`src/rtl/tail_light_pkg.sv`:
```
// Shared types and constants for the tail-light lamp monitor.
// Lamp vectors are packed as {lc,lb,la,ra,rb,rc}.
package tail_light_pkg;

    typedef enum logic [2:0] {
        ST_IDLE = 3'd0,
        ST_L1   = 3'd1,
        ST_L2   = 3'd2,
        ST_L3   = 3'd3,
        ST_R1   = 3'd4,
        ST_R2   = 3'd5,
        ST_R3   = 3'd6,
        ST_UNK  = 3'd7
    } state_e;

    localparam logic [5:0] PAT_OFF = 6'b000_000;
    localparam logic [5:0] PAT_L1  = 6'b001_000;
    localparam logic [5:0] PAT_L2  = 6'b011_000;
    localparam logic [5:0] PAT_L3  = 6'b111_000;
    localparam logic [5:0] PAT_R1  = 6'b000_100;
    localparam logic [5:0] PAT_R2  = 6'b000_110;
    localparam logic [5:0] PAT_R3  = 6'b000_111;

    localparam logic [1:0] PH_OFF = 2'd0;
    localparam logic [1:0] PH_1   = 2'd1;
    localparam logic [1:0] PH_2   = 2'd2;
    localparam logic [1:0] PH_3   = 2'd3;

    function automatic logic [1:0] phase_of(input state_e s);
        logic [1:0] p;
        p = PH_OFF;
        case (s)
            ST_L1, ST_R1: p = PH_1;
            ST_L2, ST_R2: p = PH_2;
            ST_L3, ST_R3: p = PH_3;
            default:      p = PH_OFF;
        endcase
        return p;
    endfunction

endpackage

```
`src/rtl/tail_light_pattern_decode.sv`:
```
// Combinational classifier for one sampled lamp vector.
// Exactly one of is_off/is_left/is_right/illegal is set.
module tail_light_pattern_decode
    import tail_light_pkg::*;
(
    input  logic [5:0] lamps,
    output logic       is_off,
    output logic       is_left,
    output logic       is_right,
    output logic [1:0] step,
    output logic       illegal
);

    always_comb begin
        is_off   = 1'b0;
        is_left  = 1'b0;
        is_right = 1'b0;
        step     = PH_OFF;
        illegal  = 1'b0;
        unique case (1'b1)
            (lamps == PAT_OFF): is_off = 1'b1;
            (lamps == PAT_L1): begin
                is_left = 1'b1;
                step    = PH_1;
            end
            (lamps == PAT_L2): begin
                is_left = 1'b1;
                step    = PH_2;
            end
            (lamps == PAT_L3): begin
                is_left = 1'b1;
                step    = PH_3;
            end
            (lamps == PAT_R1): begin
                is_right = 1'b1;
                step     = PH_1;
            end
            (lamps == PAT_R2): begin
                is_right = 1'b1;
                step     = PH_2;
            end
            (lamps == PAT_R3): begin
                is_right = 1'b1;
                step     = PH_3;
            end
            default: illegal = 1'b1;
        endcase
    end

endmodule

```
`src/rtl/tail_light_monitor.sv`:
```
// Passive checker for the TailLight sequencer lamp bus: tracks
// left/right sweeps and counts completed sweeps and violations.
module tail_light_monitor
    import tail_light_pkg::*;
#(
    parameter int CNT_W = 8
) (
    input  logic             clock,
    input  logic             reset,
    input  logic             la,
    input  logic             lb,
    input  logic             lc,
    input  logic             ra,
    input  logic             rb,
    input  logic             rc,
    output logic             active_left,
    output logic             active_right,
    output logic [1:0]       phase,
    output logic             seq_done,
    output logic             abort,
    output logic             err,
    output logic [CNT_W-1:0] seq_count,
    output logic [CNT_W-1:0] err_count
);

    logic [5:0] lamps;
    logic       is_off;
    logic       is_left;
    logic       is_right;
    logic [1:0] step;
    logic       illegal;

    assign lamps = {lc, lb, la, ra, rb, rc};

    tail_light_pattern_decode u_dec (
        .lamps    (lamps),
        .is_off   (is_off),
        .is_left  (is_left),
        .is_right (is_right),
        .step     (step),
        .illegal  (illegal)
    );

    logic l_at1, l_at2, l_at3;
    logic r_at1, r_at2, r_at3;

    assign l_at1 = is_left  && (step == PH_1);
    assign l_at2 = is_left  && (step == PH_2);
    assign l_at3 = is_left  && (step == PH_3);
    assign r_at1 = is_right && (step == PH_1);
    assign r_at2 = is_right && (step == PH_2);
    assign r_at3 = is_right && (step == PH_3);

    state_e           state_q, state_d;
    logic             done_q, done_d;
    logic             abort_q, abort_d;
    logic             err_q, err_d;
    logic             act_l_q, act_r_q;
    logic [1:0]       phase_q;
    logic [CNT_W-1:0] seq_cnt_q, seq_cnt_d;
    logic [CNT_W-1:0] err_cnt_q, err_cnt_d;

    always_comb begin
        state_d = state_q;
        done_d  = 1'b0;
        abort_d = 1'b0;
        err_d   = 1'b0;
        case (state_q)
            ST_IDLE: begin
                if (is_off)     state_d = ST_IDLE;
                else if (l_at1) state_d = ST_L1;
                else if (r_at1) state_d = ST_R1;
                else            err_d   = 1'b1;
            end
            ST_L1, ST_L2: begin
                if (is_off) begin
                    state_d = ST_IDLE;
                    abort_d = 1'b1;
                end else if (state_q == ST_L1 && l_at2) begin
                    state_d = ST_L2;
                end else if (state_q == ST_L2 && l_at3) begin
                    state_d = ST_L3;
                end else begin
                    err_d = 1'b1;
                end
            end
            ST_R1, ST_R2: begin
                if (is_off) begin
                    state_d = ST_IDLE;
                    abort_d = 1'b1;
                end else if (state_q == ST_R1 && r_at2) begin
                    state_d = ST_R2;
                end else if (state_q == ST_R2 && r_at3) begin
                    state_d = ST_R3;
                end else begin
                    err_d = 1'b1;
                end
            end
            ST_L3, ST_R3: begin
                done_d = 1'b1;
                if (is_off)     state_d = ST_IDLE;
                else if (l_at1) state_d = ST_L1;
                else if (r_at1) state_d = ST_R1;
                else begin
                    done_d = 1'b0;
                    err_d  = 1'b1;
                end
            end
            default: begin
                if (is_off) state_d = ST_IDLE;
            end
        endcase
        // Violations resync on a sweep start; anything else is lost.
        if (err_d) begin
            if (l_at1)      state_d = ST_L1;
            else if (r_at1) state_d = ST_R1;
            else            state_d = ST_UNK;
        end
    end

    always_comb begin
        seq_cnt_d = seq_cnt_q;
        err_cnt_d = err_cnt_q;
        if (done_d) seq_cnt_d = seq_cnt_q + 1'b1;
        if (err_d && (err_cnt_q != {CNT_W{1'b1}}))
            err_cnt_d = err_cnt_q + 1'b1;
    end

    always_ff @(posedge clock or negedge reset) begin
        if (!reset) begin
            state_q   <= ST_IDLE;
            done_q    <= 1'b0;
            abort_q   <= 1'b0;
            err_q     <= 1'b0;
            act_l_q   <= 1'b0;
            act_r_q   <= 1'b0;
            phase_q   <= PH_OFF;
            seq_cnt_q <= '0;
            err_cnt_q <= '0;
        end else begin
            state_q   <= state_d;
            done_q    <= done_d;
            abort_q   <= abort_d;
            err_q     <= err_d;
            act_l_q   <= (state_d == ST_L1) || (state_d == ST_L2)
                      || (state_d == ST_L3);
            act_r_q   <= (state_d == ST_R1) || (state_d == ST_R2)
                      || (state_d == ST_R3);
            phase_q   <= phase_of(state_d);
            seq_cnt_q <= seq_cnt_d;
            err_cnt_q <= err_cnt_d;
        end
    end

    assign active_left  = act_l_q;
    assign active_right = act_r_q;
    assign phase        = phase_q;
    assign seq_done     = done_q;
    assign abort        = abort_q;
    assign err          = err_q;
    assign seq_count    = seq_cnt_q;
    assign err_count    = err_cnt_q;

endmodule

```
`config.mk`:
```
export PLATFORM = ihp-sg13g2
export DESIGN_NAME = tail_light_monitor
export DESIGN_NICKNAME = d
export VERILOG_FILES = /design/src/rtl/tail_light_pkg.sv /design/src/rtl/tail_light_pattern_decode.sv /design/src/rtl/tail_light_monitor.sv
export SDC_FILE = /design/constraint.sdc
export NUM_CORES = 1
export LEC_CHECK = 0
export BUFFER_PORTS_ARGS = -buffer_cell sg13g2_buf_1
export CORE_MARGIN = 25
export CORE_UTILIZATION = 44
export CTS_CLUSTER_DIAMETER = 80
export DETAILED_ROUTE_END_ITERATION = 8
export GPL_ROUTABILITY_DRIVEN = 1
export PLACE_DENSITY_LB_ADDON = 0.3
export SLEW_MARGIN = 30
export SYNTH_ARGS = -nofsm -noshare
export SYNTH_HDL_FRONTEND = slang
export SYNTH_HIERARCHICAL = 1
export SYNTH_SLANG_ARGS = --single-unit
export TNS_END_PERCENT = 10
```
`constraint.sdc`:
```
create_clock -name clock -period 1.6 [get_ports clock]
set_input_delay 0 -clock clock [delete_from_list [all_inputs] [get_ports clock]]
set_output_delay 0 -clock clock [all_outputs]
set_load 0.01 [all_outputs]
```
`ihp-sg13g2_excerpts/config.mk`:
```
# Some lines of ihp-sg13g2/config.mk
# The design's config.mk overrides what is set with ?=.
export DONT_USE_CELLS += \
sg13g2_lgcp_1 \
sg13g2_sighold \
sg13g2_slgcp_1 \
sg13g2_dfrbp_2
export CORE_MARGIN ?= 17.5
export PLACE_DENSITY ?= 0.65
export MIN_ROUTING_LAYER    ?= Metal2
export MAX_ROUTING_LAYER    ?= Metal5
```
`ihp-sg13g2_excerpts/tech.lef`:
```
# Some lines of ihp-sg13g2/lef/sg13g2_tech.lef
LAYER Metal1
  TYPE ROUTING ;
  DIRECTION HORIZONTAL ;
  PITCH 0.42 ;
  WIDTH 0.16 ;
END Metal1
LAYER Metal2
  TYPE ROUTING ;
  DIRECTION VERTICAL ;
  PITCH 0.48 ;
  WIDTH 0.20 ;
END Metal2
LAYER Metal3
  TYPE ROUTING ;
  DIRECTION HORIZONTAL ;
  PITCH 0.42 ;
  WIDTH 0.20 ;
END Metal3
LAYER Metal4
  TYPE ROUTING ;
  DIRECTION VERTICAL ;
  PITCH 0.48 ;
  WIDTH 0.20 ;
END Metal4
LAYER Metal5
  TYPE ROUTING ;
  DIRECTION HORIZONTAL ;
  PITCH 0.42 ;
  WIDTH 0.20 ;
END Metal5
# Some lines of ihp-sg13g2/lef/sg13g2_stdcell.lef
SITE CoreSite
  CLASS CORE ;
  SIZE 0.48 BY 3.78 ;
END CoreSite
```
`ihp-sg13g2_excerpts/setRC.tcl`:
```
# Some lines of ihp-sg13g2/setRC.tcl
# kohm/um and pF/um, for estimates until the routed wires are extracted.
set_layer_rc -layer Metal2 -resistance 2.53519E-03 -capacitance 1.69121E-04
set_layer_rc -layer Metal3 -resistance 1.54329E-03 -capacitance 1.82832E-04
set_layer_rc -layer Metal4 -resistance 6.31424E-04 -capacitance 1.66454E-04
set_layer_rc -layer Metal5 -resistance 6.84051E-04 -capacitance 8.57431E-05
set_wire_rc -signal -resistance 2.07259E-03 -capacitance 1.73072E-04
set_wire_rc -clock -resistance 2.48603E-03 -capacitance 1.44812E-04
```
`ihp-sg13g2_excerpts/cells.lib`:
```
/* Excerpt of the cell library that the flow read, with its values unchanged. It holds, for a
   selection of cell families, the type with the most total area after synthesis of run 1. It also
   covers part of the worst setup path after synthesis of run 1. Delay tables are given for some
   arcs of that path. Where several tables fit an arc's edges, the slowest sets its delay; tables
   that set no delay on this path are left out. Everything else is left out. */
/* ihp-sg13g2/lib/sg13g2_stdcell_typ_1p20V_25C.lib */
library (sg13g2_stdcell_typ_1p20V_25C) {
  delay_model : table_lookup;
  capacitive_load_unit (1,pf);
  leakage_power_unit : "1pW";
  time_unit : "1ns";
  voltage_unit : "1V";
  input_threshold_pct_fall : 50;
  input_threshold_pct_rise : 50;
  nom_temperature : 25;
  nom_voltage : 1.2;
  output_threshold_pct_fall : 50;
  output_threshold_pct_rise : 50;
  slew_lower_threshold_pct_fall : 20;
  slew_lower_threshold_pct_rise : 20;
  slew_upper_threshold_pct_fall : 80;
  slew_upper_threshold_pct_rise : 80;
  operating_conditions (sg13g2_stdcell_typ_1p20V_25C) {
    process : 1;
    temperature : 25;
    voltage : 1.2;
  }
  lu_table_template (TIMING_DELAY_7x7ds1) {
    variable_1 : input_net_transition;
    variable_2 : total_output_net_capacitance;
  }
  cell (sg13g2_a21oi_1) {
    area : 9.072;
    cell_leakage_power : 114.477;
    pin (Y) {
      direction : "output";
      function : "!((A1*A2)+B1)";
    }
    pin (A1) {
      direction : "input";
      capacitance : 0.00301392;
      rise_capacitance : 0.00298592;
      fall_capacitance : 0.00304192;
    }
    pin (A2) {
      direction : "input";
      capacitance : 0.00304949;
      rise_capacitance : 0.00309582;
      fall_capacitance : 0.00300316;
    }
    pin (B1) {
      direction : "input";
      capacitance : 0.00287829;
      rise_capacitance : 0.0029488;
      fall_capacitance : 0.00280779;
    }
  }
  cell (sg13g2_a22oi_1) {
    area : 10.8486;
    pin (Y) {
      direction : "output";
      function : "!((A1*A2)+(B1*B2))";
      timing () {
        related_pin : "A2";
        timing_sense : negative_unate;
        timing_type : combinational;
        when : "(A1 * B1)";
        cell_fall (TIMING_DELAY_7x7ds1) {
          index_1 ("0.0186, 0.0966, 0.174, 0.3294, 0.6408, 1.263, 2.5074");
          index_2 ("0.001, 0.0234, 0.039, 0.0648, 0.108, 0.18, 0.3");
          values ( \
            "0.0483823, 0.143352, 0.207556, 0.313234, 0.489833, 0.783476, 1.27286", \
            "0.0785711, 0.180684, 0.24529, 0.35105, 0.527692, 0.821877, 1.31111", \
            "0.0991092, 0.213344, 0.280313, 0.387183, 0.563914, 0.857796, 1.34772", \
            "0.128457, 0.267354, 0.341973, 0.455268, 0.635353, 0.929886, 1.41931", \
            "0.169431, 0.35269, 0.443231, 0.572798, 0.768603, 1.07312, 1.56514", \
            "0.22376, 0.479604, 0.596449, 0.759849, 0.99071, 1.33081, 1.84813", \
            "0.296955, 0.653392, 0.818748, 1.03711, 1.3335, 1.7479, 2.33821" \
          );
        }
      }
    }
    pin (A1) {
      direction : "input";
      capacitance : 0.00310361;
      rise_capacitance : 0.00308057;
      fall_capacitance : 0.00312665;
    }
    pin (A2) {
      direction : "input";
      capacitance : 0.00309569;
      rise_capacitance : 0.00314706;
      fall_capacitance : 0.00304433;
    }
    pin (B1) {
      direction : "input";
      capacitance : 0.00303787;
      rise_capacitance : 0.00317505;
      fall_capacitance : 0.0029007;
    }
    pin (B2) {
      direction : "input";
      capacitance : 0.00301539;
      rise_capacitance : 0.00307879;
      fall_capacitance : 0.002952;
    }
  }
  cell (sg13g2_dfrbpq_1) {
    area : 48.9888;
    cell_leakage_power : 510.516;
    pin (Q) {
      direction : "output";
      function : "IQ";
    }
    pin (CLK) {
      direction : "input";
      capacitance : 0.00276968;
      rise_capacitance : 0.00296935;
      fall_capacitance : 0.00253673;
    }
    pin (D) {
      direction : "input";
      capacitance : 0.00141962;
      rise_capacitance : 0.00140953;
      fall_capacitance : 0.00142972;
    }
    pin (RESET_B) {
      direction : "input";
      capacitance : 0.00508666;
      rise_capacitance : 0.00509659;
      fall_capacitance : 0.00507838;
    }
    ff (IQ,IQN) {
      clear : "RESET_B'";
      clocked_on : "CLK";
      next_state : "D";
    }
  }
  cell (sg13g2_nand2_1) {
    area : 7.2576;
    cell_leakage_power : 81.2456;
    pin (Y) {
      direction : "output";
      function : "!(A*B)";
    }
    pin (A) {
      direction : "input";
      capacitance : 0.00288593;
      rise_capacitance : 0.00292764;
      fall_capacitance : 0.00284422;
    }
    pin (B) {
      direction : "input";
      capacitance : 0.00297812;
      rise_capacitance : 0.00309603;
      fall_capacitance : 0.0028602;
    }
  }
  cell (sg13g2_nor2_1) {
    area : 7.2576;
    cell_leakage_power : 82.9235;
    pin (Y) {
      direction : "output";
      function : "!(A+B)";
    }
    pin (A) {
      direction : "input";
      capacitance : 0.00304068;
      rise_capacitance : 0.00301218;
      fall_capacitance : 0.00306918;
    }
    pin (B) {
      direction : "input";
      capacitance : 0.00291906;
      rise_capacitance : 0.00299277;
      fall_capacitance : 0.00284534;
    }
  }
  cell (sg13g2_nor3_2) {
    area : 16.3296;
    pin (Y) {
      direction : "output";
      function : "!(A+B+C)";
      timing () {
        related_pin : "C";
        timing_sense : negative_unate;
        timing_type : combinational;
        cell_rise (TIMING_DELAY_7x7ds1) {
          index_1 ("0.0186, 0.0966, 0.174, 0.3294, 0.6408, 1.263, 2.5074");
          index_2 ("0.001, 0.0468, 0.078, 0.1296, 0.216, 0.36, 0.6");
          values ( \
            "0.0462979, 0.253526, 0.390759, 0.617562, 0.997037, 1.62928, 2.68308", \
            "0.0695274, 0.282839, 0.420789, 0.648393, 1.02916, 1.66096, 2.71514", \
            "0.0837911, 0.313448, 0.451341, 0.678827, 1.05892, 1.69223, 2.74592", \
            "0.103388, 0.372808, 0.514885, 0.74282, 1.1224, 1.75539, 2.80949", \
            "0.131708, 0.469908, 0.631673, 0.872589, 1.25616, 1.88833, 2.94145", \
            "0.171893, 0.606864, 0.806901, 1.08925, 1.50625, 2.1514, 3.20189", \
            "0.229713, 0.794729, 1.05377, 1.40776, 1.91268, 2.63493, 3.73142" \
          );
        }
      }
    }
    pin (A) {
      direction : "input";
      capacitance : 0.00575969;
      rise_capacitance : 0.00569391;
      fall_capacitance : 0.00582547;
    }
    pin (B) {
      direction : "input";
      capacitance : 0.0057518;
      rise_capacitance : 0.00575015;
      fall_capacitance : 0.00575344;
    }
    pin (C) {
      direction : "input";
      capacitance : 0.00557185;
      rise_capacitance : 0.00574315;
      fall_capacitance : 0.00540054;
    }
  }
  cell (sg13g2_o21ai_1) {
    area : 9.072;
    pin (Y) {
      direction : "output";
      function : "!((A1+A2)*B1)";
      timing () {
        related_pin : "A2";
        timing_sense : negative_unate;
        timing_type : combinational;
        cell_rise (TIMING_DELAY_7x7ds1) {
          index_1 ("0.0186, 0.0966, 0.174, 0.3294, 0.6408, 1.263, 2.5074");
          index_2 ("0.001, 0.0234, 0.039, 0.0648, 0.108, 0.18, 0.3");
          values ( \
            "0.0584838, 0.216364, 0.323736, 0.501108, 0.797254, 1.29094, 2.11355", \
            "0.0878974, 0.251992, 0.359716, 0.537206, 0.834034, 1.32767, 2.1505", \
            "0.108542, 0.286795, 0.394957, 0.572486, 0.869307, 1.3633, 2.186", \
            "0.138326, 0.351492, 0.466028, 0.646014, 0.942668, 1.43697, 2.25916", \
            "0.182284, 0.454787, 0.590403, 0.787454, 1.09313, 1.58775, 2.4096", \
            "0.246029, 0.602823, 0.773941, 1.01491, 1.36082, 1.8818, 2.7062", \
            "0.341258, 0.812032, 1.03885, 1.34698, 1.78162, 2.39048, 3.28783" \
          );
        }
      }
    }
    pin (A1) {
      direction : "input";
      capacitance : 0.00337155;
      rise_capacitance : 0.00346418;
      fall_capacitance : 0.00327892;
    }
    pin (A2) {
      direction : "input";
      capacitance : 0.0033406;
      rise_capacitance : 0.00352754;
      fall_capacitance : 0.00315366;
    }
    pin (B1) {
      direction : "input";
      capacitance : 0.00320963;
      rise_capacitance : 0.00329962;
      fall_capacitance : 0.00311964;
    }
  }
  cell (sg13g2_xnor2_1) {
    area : 14.5152;
    cell_leakage_power : 194.767;
    pin (Y) {
      direction : "output";
      function : "!(A^B)";
    }
    pin (A) {
      direction : "input";
      capacitance : 0.00562179;
      rise_capacitance : 0.00565498;
      fall_capacitance : 0.0055886;
    }
    pin (B) {
      direction : "input";
      capacitance : 0.00508831;
      rise_capacitance : 0.00510961;
      fall_capacitance : 0.00506701;
    }
  }
}
```
# ---- Cells and area after synthesis of run 1, for the excerpt's cell types
# lib_cell n total_area_um2
set synth_cells_by_type {}
lappend synth_cells_by_type {dfrbpq_1 26 1273.7}
lappend synth_cells_by_type {xnor2_1 12 174.2}
lappend synth_cells_by_type {nand2_1 13 94.3}
lappend synth_cells_by_type {nor2_1 11 79.8}
lappend synth_cells_by_type {a21oi_1 8 72.6}
lappend synth_cells_by_type {a22oi_1 6 65.1}
lappend synth_cells_by_type {o21ai_1 6 54.4}
lappend synth_cells_by_type {nor3_2 2 32.7}
lappend synth_cells_by_type {{other types (22)} 73 818.3}
lappend synth_cells_by_type {{all cells} 157 2665.1}

# ---- Worst setup path after synthesis of run 1, arc by arc
# OpenSTA, ideal clock, no wires.
dict set report synth_path_start {
  kind {input port to flip-flop}
  port_arrival_ns 0.0000
}
# lib_cell arc edge_in_out in_slew_ns fanout load_cap_pF cell_delay_ns
set synth_arcs {}
lappend synth_arcs {nor2b_2 {B_N -> Y} {rise -> rise} 0.0000 4 0.0114 0.1002}
lappend synth_arcs {a22oi_1 {A2 -> Y} {rise -> fall} 0.0651 1 0.0032 0.0759}
lappend synth_arcs {o21ai_1 {A2 -> Y} {fall -> rise} 0.0523 8 0.0243 0.2381}
lappend synth_arcs {nor2b_2 {B_N -> Y} {rise -> rise} 0.2708 4 0.0122 0.1985}
lappend synth_arcs {a21oi_1 {A1 -> Y} {rise -> fall} 0.0858 2 0.0082 0.0988}
lappend synth_arcs {nor3_2 {C -> Y} {fall -> rise} 0.1006 5 0.0159 0.1401}
lappend synth_arcs {nand4_1 {D -> Y} {rise -> fall} 0.1437 3 0.0133 0.2211}
lappend synth_arcs {nor3_2 {C -> Y} {fall -> rise} 0.1862 3 0.0114 0.1382}
lappend synth_arcs {nand3_1 {C -> Y} {rise -> fall} 0.1293 1 0.0051 0.1164}
lappend synth_arcs {xnor2_1 {B -> Y} {fall -> fall} 0.0783 1 0.0014 0.0982}
dict set report synth_path_end {
  arrival_time_ns 1.4257
  required_ns 1.4770
  path_slack_ns 0.0513
}

==> results.txt, run 1 <==
data arrival time of the critical path: 1.60 ns
power after layout: 2.28 mW
reported leakage power: 187 nW
Area growth, synth to finish: 14.6%
Worst-Margin Slew: 0.215 ns
nature of the critical path endpoint: register
count of hold-fix buffers inserted at cts: 0
final hold slack: 0.118 ns
Cell Chain, Critical Path: xnor2_1, a22oi_1, a22oi_1, buf_2, a221oi_1, and3_2, nand3_1, xnor2_1
antenna fix cells: 0
worst setup skew after layout: 0.00111 ns
count of port buffers added during placement: 30
path category of the worst min-delay check: in -> async
cells on worst reg2reg path: 8
required time at the worst-slack endpoint: 1.68 ns
clock transition time at the flip-flop clock pins of the worst setup and hold paths: 0.05 ns
internal power contribution: 1.63 mW
total clock buffers created by CTS: 5
max incr delay on CP: 0.28 ns
Worst IR Drop VDD: 6330 uV
number of top-level design ports: 31
synthesized area per cell: 17.2 um2
post-DR vias/cell: 6.02
share of layout cells above drive strength 1: 9.18%
final count of pins violating max slew: 0
Critical Path Slowest Stage Cell: sg13g2_dfrbpq_1
die boundary width: 127 um
library cell used as clock root buffer: sg13g2_buf_4
final standard cell count with taps included and fillers excluded: 207
share of total power in sequential cells: 55.5%
Detailed Route Iter0 Violations: 105
number of antenna violations at the first check in global routing: 0
remaining number of nets flagged by the antenna check after routing: 0
wire length of the first global-routing pass: 7500 um
synthesized area: 0.00263 mm2
number of vias in the routed layout: 1246
number of H-tree levels: 2
# nets final: 215
Vert. Die Dim: 127 um
category of the critical setup timing path: reg -> reg
power spent charging and discharging nets: 651 uW
initial core utilization: 45.3%
count of final hold-check violations: 0
WL per Instance: 23.3 um
Global Route Usage Sum: 4.07%
placement row count: 20
final WL: 4830 um
Comb power frac: 33.4%
summed negative setup slack over all endpoints: 0 ns
maximum number of pins on one net before global-route repair: 9
clk buf depth: 2
Max-cap violations: 0
worst-case headroom to the max-slew limit: 91.4%
final setup violating endpoints: 0
number of warnings reported in the yosys synthesis log: 4
cell count after synthesis: 153
origin of the critical flop-to-flop path: state_q[0]
DP HPWL: 3910 um
Worst-Skew Late Latency: 0.19 ns
type of origin of the critical path: register
net count after synthesis: 161
portion of total power attributed to the clock network: 11.0%
share of the clock period used by the worst path after layout: 95.1%
vias in the first global route: 1242
maximum fanout along the worst path: 8
post-layout minimum cycle time: 1.52 ns
result of the run: finished clean
TritonCTS clock tree: done
maximum clock rate: 658 MHz
PwrDens: 757 mW/mm2
number of max-fanout violations in the final report: 0
residual overflow from global routing: 0
share of total power consumed by net switching: 28.5%
final weighted congestion of routability-driven global placement: 0.532
DRC violations left: 0
# placed instances: 196
FF-to-FF End: err_count[4]
register-to-register setup slack: 0.08 ns
TritonCTS Sinks: 26
number of optimization iterations in the first detailed-route pass: 4
core region area: 0.00581 mm2
overall die area: 0.0162 mm2
well-tap cell count: 0
-- worst max-delay path, delay by kind of cell, from the launching register on --
family | cells | cell delay (ns)
buffers and inverters | 1 | 0.11
AND/OR/NAND/NOR | 2 | 0.32
XOR/XNOR | 2 | 0.27
AO/OA/AOI/OAI | 3 | 0.41
flip-flops | 1 | 0.28
-- flip-flops by register name, indices dropped and copies added (netlist names) --
| signal | flops |
|---|---|
| seq_count | 8 |
| err_count | 8 |
| err | 1 |
| phase | 2 |
| active_right | 1 |
| state_q | 3 |
| seq_done | 1 |
| abort | 1 |
| active_left | 1 |
-- cell usage in the layout (no fill, tap or decap), drive strengths merged, types with 6 or more instances in the layout --
cell type and n:
nor2 11, xnor2 12, a22oi 6, inv 11, dfrbpq 26, a21oi 7, buf 54, nor3 9
and3 6, nor2b 8, nand2 13
-- power by group through the flow --
stage / logic (mW) / clock network (mW) / registers (mW)
finish: 0.764 / 0.251 / 1.27
CTS: 0.737 / 0.259 / 1.27
global route: 0.862 / 0.287 / 1.29
global placement: 0.706 / 0 / 1.27
floorplan: 0.530 / 0 / 1.29
detailed placement: 0.734 / 0 / 1.28
-- metal layers --
metal / vias to the layer above / wire length [um] / global-route usage, %
Metal1: 656 / - / -
Metal3: 35 / 2160 / 6.40
Metal5: - / 0 / 0
Metal2: 555 / 2470 / 10.3
Metal4: 0 / 197 / 0
-- worst max-delay path by stage --
stage,start,end
after floorplan,ra,seq_count[7]
after global placement,ra,err_count[4]
after detailed placement,rb,phase[1]
after CTS,state_q[0],err_count[4]
after global routing,rb,phase[1]
final,state_q[0],err_count[4]
-- final cells by class --
type	count	area, um2
sequential	26	1270
clock inverter	2	10.9
clock buffer	5	72.6
timing repair buffer	49	363
multi-input combinational	116	1250
inverter	9	49.0
fill	332	2790
-- metrics by stage --
stage / util (%) / cell area [um2] / worst slack [ns]
finish: 51.9 / 3020 / 0.0791
global route: 51.9 / 3020 / -0.0467
CTS: 51.2 / 2980 / 0.0749
detailed placement: 49.8 / 2890 / -0.109
global placement: 49.8 / 2890 / -0.00853
floorplan: - / 2630 / 0.0513
-- timing repair --
item	in CTS	in global routing
endpoints found under the hold margin	0	0
setup endpoints to repair	0	4
resized for setup	0	2
setup buffers	0	4
Power figures use the tool's default switching activity.
==> run 2, diff against run 1 <==
--- a/config.mk
+++ b/config.mk
@@ -8,6 +8,7 @@
 export BUFFER_PORTS_ARGS = -buffer_cell sg13g2_buf_1
 export CORE_MARGIN = 25
 export CORE_UTILIZATION = 44
+export CTS_BUF_LIST = sg13g2_buf_16
 export CTS_CLUSTER_DIAMETER = 80
 export DETAILED_ROUTE_END_ITERATION = 8
 export GPL_ROUTABILITY_DRIVEN = 1
==> results.txt, run 2 (synthesis results as in run 1) <==
FILL cells: 301
worst-case headroom to the max-slew limit: 91.3%
Area growth, synth to finish: 26.0%
Vert. Die Dim: 127 um
number of max-fanout violations in the final report: 0
# nets final: 223
remaining number of nets flagged by the antenna check after routing: 0
worst setup skew after layout: 0.000782 ns
initial core utilization: 45.3%
maximum number of pins on one net before global-route repair: 9
post-layout minimum cycle time: 1.55 ns
reported leakage power: 179 nW
maximum fanout along the worst path: 8
data arrival time of the critical path: 1.56 ns
DP HPWL: 3910 um
overall die area: 0.0162 mm2
post-DR vias/cell: 6.14
DRC violations left: 0
share of layout cells above drive strength 1: 12.6%
final hold slack: 0.181 ns
antenna fix cells: 0
total clock buffers created by CTS: 5
number of top-level design ports: 31
maximum clock rate: 646 MHz
share of total power consumed by net switching: 26.6%
Comb power frac: 30.2%
internal power contribution: 2.01 mW
RSZ-0062 raised after global routing: yes
Max-cap violations: 0
number of vias in the routed layout: 1321
path category of the worst min-delay check: in -> async
nature of the critical path endpoint: register
WL per Instance: 23.9 um
number of antenna violations at the first check in global routing: 0
final count of pins violating max slew: 0
result of the run: finished clean
Critical Path Slowest Stage Cell: sg13g2_dfrbpq_1
required time at the worst-slack endpoint: 1.61 ns
final setup violating endpoints: 0
Cell Chain, Critical Path: xnor2_1, a22oi_1, a22oi_1, buf_2, a221oi_1, and3_2, nand3_1, xnor2_1
Detailed Route Iter0 Violations: 86
wire length of the first global-routing pass: 7640 um
top cell family by delay on the critical path: compound AO/OA/AOI/OAI gates
number of H-tree levels: 2
library cell used as clock root buffer: sg13g2_buf_16
final weighted congestion of routability-driven global placement: 0.532
well-tap cell count: 0
residual overflow from global routing: 0
TritonCTS clock tree: done
power spent charging and discharging nets: 731 uW
core region area: 0.00581 mm2
Worst-Margin Slew: 0.217 ns
number of optimization iterations in the first detailed-route pass: 4
worst-case setup margin in the final layout: 0.0509 ns
category of the critical setup timing path: reg -> reg
Worst-Skew Late Latency: 0.13 ns
die boundary width: 127 um
final WL: 5150 um
placement row count: 20
type of origin of the critical path: register
Worst IR Drop VDD: 6990 uV
clock transition time at the flip-flop clock pins of the worst setup and hold paths: 0.02 ns
count of port buffers added during placement: 30
Global Route Usage Sum: 4.21%
count of final hold-check violations: 0
portion of total power attributed to the clock network: 23.3%
leading cell types in the layout, fill and taps excluded: sg13g2_buf_1 (48), sg13g2_dfrbpq_1 (26), sg13g2_nand2_1 (12), sg13g2_xnor2_1 (12), sg13g2_inv_1 (11)
PwrDens: 828 mW/mm2
share of the clock period used by the worst path after layout: 96.8%
most common cell after layout, fill and taps aside: sg13g2_buf_1
placement-stage worst setup slack: -0.109 ns
TritonCTS Sinks: 26
vias in the first global route: 1254
share of total power in sequential cells: 46.5%
max incr delay on CP: 0.27 ns
clk buf depth: 2
buffer and inverter count on the worst path: 1
run 2: cell count changes in the layout (fill, tap and decap cells not counted), sizes merged:
cell / change
buf: +8
run 2: worst reg2reg max path, delay by kind of cell, from the launching register on:
family                 cells  stage delay (ns)
XOR/XNOR                   2             0.26
AND/OR/NAND/NOR            2             0.31
buffers and inverters      1             0.12
flip-flops                 1             0.27
AO/OA/AOI/OAI              3             0.45
run 2: power groups by stage:
stage                     registers (mW)  clock network [mW]  logic [mW]
after global placement              1.27                   0       0.706
after global routing                1.29               0.676       0.922
after floorplan                     1.29                   0       0.530
after CTS                           1.28               0.646       0.743
after detailed placement            1.28                   0       0.734
final                               1.28               0.639       0.830
run 2: final timing paths:
check                               endpoint  slack (ns)  cells past startpoint         start
min in group clock                  seq_done        0.25                      5            lc
worst min register to register  err_count[4]        0.29                      1  err_count[4]
worst max register to register  err_count[4]        0.05                      8    state_q[0]
max in group asynchronous           phase[1]        1.13                      2         reset
worst min-delay path              state_q[1]        0.18                      1         reset
worst max-delay path            err_count[4]        0.05                      8    state_q[0]
run 2: final cells by class:
type | instances | area (um2) | share of cell area (%)
Timing Repair Buffer | 57 | 495 | 14.9
Clock inverter | 2 | 10.9 | 0.328
Multi-Input combinational cell | 116 | 1260 | 38.0
Sequential cell | 26 | 1270 | 38.4
Inverter | 9 | 49.0 | 1.48
Clock buffer | 5 | 227 | 6.84
run 2: routing by layer:
metal / track usage [%] / routed length [um] / vias up
Metal2: 10.8 / 2700 / 599
Metal3: 6.52 / 2210 / 50
Metal1: - / - / 672
Metal5: 0 / 0 / -
Metal4: 0 / 244 / 0
run 2: repair_timing:
item                       4_1_cts  5_1_grt
setup buffers                    0       12
resized for setup                0       14
setup endpoints to repair        0       10
hold buffers                     0        0
run 2: metrics by stage:
stage	utilization (%)	cell area, um2	cells	TNS (ns)	power [mW]
global route	57.1	3310	215	-0.198	2.89
global placement	49.8	2890	196	-0.00853	1.98
CTS	53.9	3130	203	0	2.67
detailed placement	49.8	2890	196	-0.432	2.02
floorplan	-	2630	153	0	1.82
finish	57.1	3310	215	0	2.75
==> run 3, diff against run 2 <==
--- a/config.mk
+++ b/config.mk
@@ -12,7 +12,7 @@
 export CTS_CLUSTER_DIAMETER = 80
 export DETAILED_ROUTE_END_ITERATION = 8
 export GPL_ROUTABILITY_DRIVEN = 1
-export PLACE_DENSITY_LB_ADDON = 0.3
+export PLACE_DENSITY = 0.71
 export SLEW_MARGIN = 30
 export SYNTH_ARGS = -nofsm -noshare
 export SYNTH_HDL_FRONTEND = slang
==> results.txt, run 3 (synthesis results as in run 1) <==
result of the run: finished clean
share of total power consumed by net switching: 25.4%
count of final hold-check violations: 0
internal power contribution: 1.97 mW
die boundary width: 127 um
Area growth, synth to finish: 21.1%
total routed wire length on the Metal2 layer: 2460 um
DRC violations left: 0
post-layout minimum cycle time: 1.50 ns
# placed instances: 199
path category of the worst min-delay check: in -> async
routed length on Metal4: 199 um
final WL: 4620 um
TritonCTS Sinks: 26
Vert. Die Dim: 127 um
remaining number of nets flagged by the antenna check after routing: 0
wire length of the first global-routing pass: 7330 um
initial core utilization: 45.3%
cells on worst reg2reg path: 7
total clock buffers created by CTS: 5
placement-stage worst setup slack: -0.119 ns
Metal3 wire length: 1960 um
FILL cells: 333
final setup violating endpoints: 0
clk buf depth: 2
origin of the critical flop-to-flop path: state_q[2]
Global Route Usage Sum: 4.04%
number of vias in the routed layout: 1242
final standard cell count with taps included and fillers excluded: 210
Detailed Route Iter0 Violations: 90
maximum fanout along the worst path: 4
category of the critical setup timing path: in -> reg
post-DR vias/cell: 5.91
top layer reached by signal wires: Metal4
library cell used as clock root buffer: sg13g2_buf_16
most common cell after layout, fill and taps aside: sg13g2_buf_1
leading cell types in the layout, fill and taps excluded: sg13g2_buf_1 (51), sg13g2_dfrbpq_1 (26), sg13g2_nand2_1 (13)
Critical Path Slowest Stage Cell: sg13g2_nand3b_1
worst-case headroom to the max-slew limit: 91.2%
nature of the critical path endpoint: register
register-to-register setup slack: 0.17 ns
DP HPWL: 3850 um
Worst-Skew Late Latency: 0.13 ns
worst setup skew after layout: 0.00145 ns
portion of total power attributed to the clock network: 24.1%
WL per Instance: 22.0 um
clock transition time at the flip-flop clock pins of the worst setup and hold paths: 0.02 ns
vias in the first global route: 1199
share of total power in sequential cells: 48.0%
number of H-tree levels: 2
placement row count: 20
number of optimization iterations in the first detailed-route pass: 4
TritonCTS clock tree: done
antenna fix cells: 0
Worst IR Drop VDD: 9230 uV
final weighted congestion of routability-driven global placement: 0.536
worst-case setup margin in the final layout: 0.0972 ns
reported leakage power: 180 nW
max incr delay on CP: 0.18 ns
well-tap cell count: 0
data arrival time of the critical path: 1.51 ns
Worst-Margin Slew: 0.220 ns
share of layout cells above drive strength 1: 7.62%
share of the clock period used by the worst path after layout: 93.9%
RSZ-0062 raised after global routing: yes
Cell Chain, Critical Path: buf_1, nor2b_2, a22oi_1, o21ai_1, buf_2, buf_1, nand3b_1, nor3_1, a221oi_1, and4_2, nor3_2, nand2_1, o21ai_1
Max-cap violations: 0
type of origin of the critical path: input pin
FF-to-FF End: err_count[4]
residual overflow from global routing: 0
Comb power frac: 27.9%
PwrDens: 830 mW/mm2
# nets final: 218
count of hold-fix buffers inserted at cts: 0
count of port buffers added during placement: 30
number of antenna violations at the first check in global routing: 0
required time at the worst-slack endpoint: 1.61 ns
number of max-fanout violations in the final report: 0
core region area: 0.00581 mm2
power spent charging and discharging nets: 673 uW
maximum number of pins on one net before global-route repair: 9
number of top-level design ports: 31
maximum clock rate: 665 MHz
overall die area: 0.0162 mm2
final count of pins violating max slew: 0
run 3: cell types whose count changed in the layout (fill, tap and decap cells not counted), sizes merged:
cell	delta
buf	-5
run 3: cell type report:
class	instances	area [um2]	share of cell area [%]
sequential	26	1270	40.0
timing repair buffer	52	379	11.9
inverter	9	49.0	1.54
clock buffer	5	227	7.12
multi-input combinational	116	1250	39.1
clock inverter	2	10.9	0.342
run 3: power by group through the flow:
| stage | sequential [mW] | combinational (mW) | clock [mW] |
|---|---|---|---|
| after floorplan | 1.29 | 0.530 | 0 |
| after global placement | 1.27 | 0.701 | 0 |
| after detailed placement | 1.28 | 0.718 | 0 |
| after CTS | 1.27 | 0.716 | 0.646 |
| after global routing | 1.29 | 0.826 | 0.670 |
| final | 1.27 | 0.738 | 0.637 |
run 3: worst max-delay path: cells and delay by family:
kind | cells | cell delay [ns]
AOI/OAI and AO/OA | 4 | 0.39
buffers and inverters | 3 | 0.31
and+or+nand+nor | 6 | 0.81
run 3: worst max-delay path by stage:
stage / slack (ns) / endpoint / from / cells after the start
6_report: 0.1 / phase[1] / ra / 13
3_3_place_gp: -0.03 / phase[1] / ra / 13
2_1_floorplan: 0.05 / seq_count[7] / ra / 10
4_1_cts: 0.04 / phase[1] / ra / 13
5_1_grt: -0.02 / phase[0] / ra / 13
3_5_place_dp: -0.12 / phase[1] / ra / 13
run 3: what timing repair did:
action,4_1_cts,5_1_grt
setup buffers,0,4
endpoints found under the setup margin,0,6
resized for setup,0,2
run 3: per-stage QoR:
step	TNS (ns)	hold slack, ns	area, um2	power [mW]	utilization [%]
4_1_cts	0	0.155	3150	2.64	54.2
3_5_place_dp	-0.234	0.240	2910	2.00	50.1
6_report	0	0.152	3190	2.65	54.9
3_3_place_gp	-0.0297	0.240	2910	1.97	50.1
5_1_grt	-0.0392	0.170	3190	2.79	54.9
2_1_floorplan	0	0.0970	2630	1.82	-
run 3: per-layer routing:
layer | vias up | GRT usage, %
Metal1 | 665 | -
Metal2 | 547 | 10.6
Metal3 | 30 | 6.05
Metal4 | 0 | 0
Metal5 | - | 0
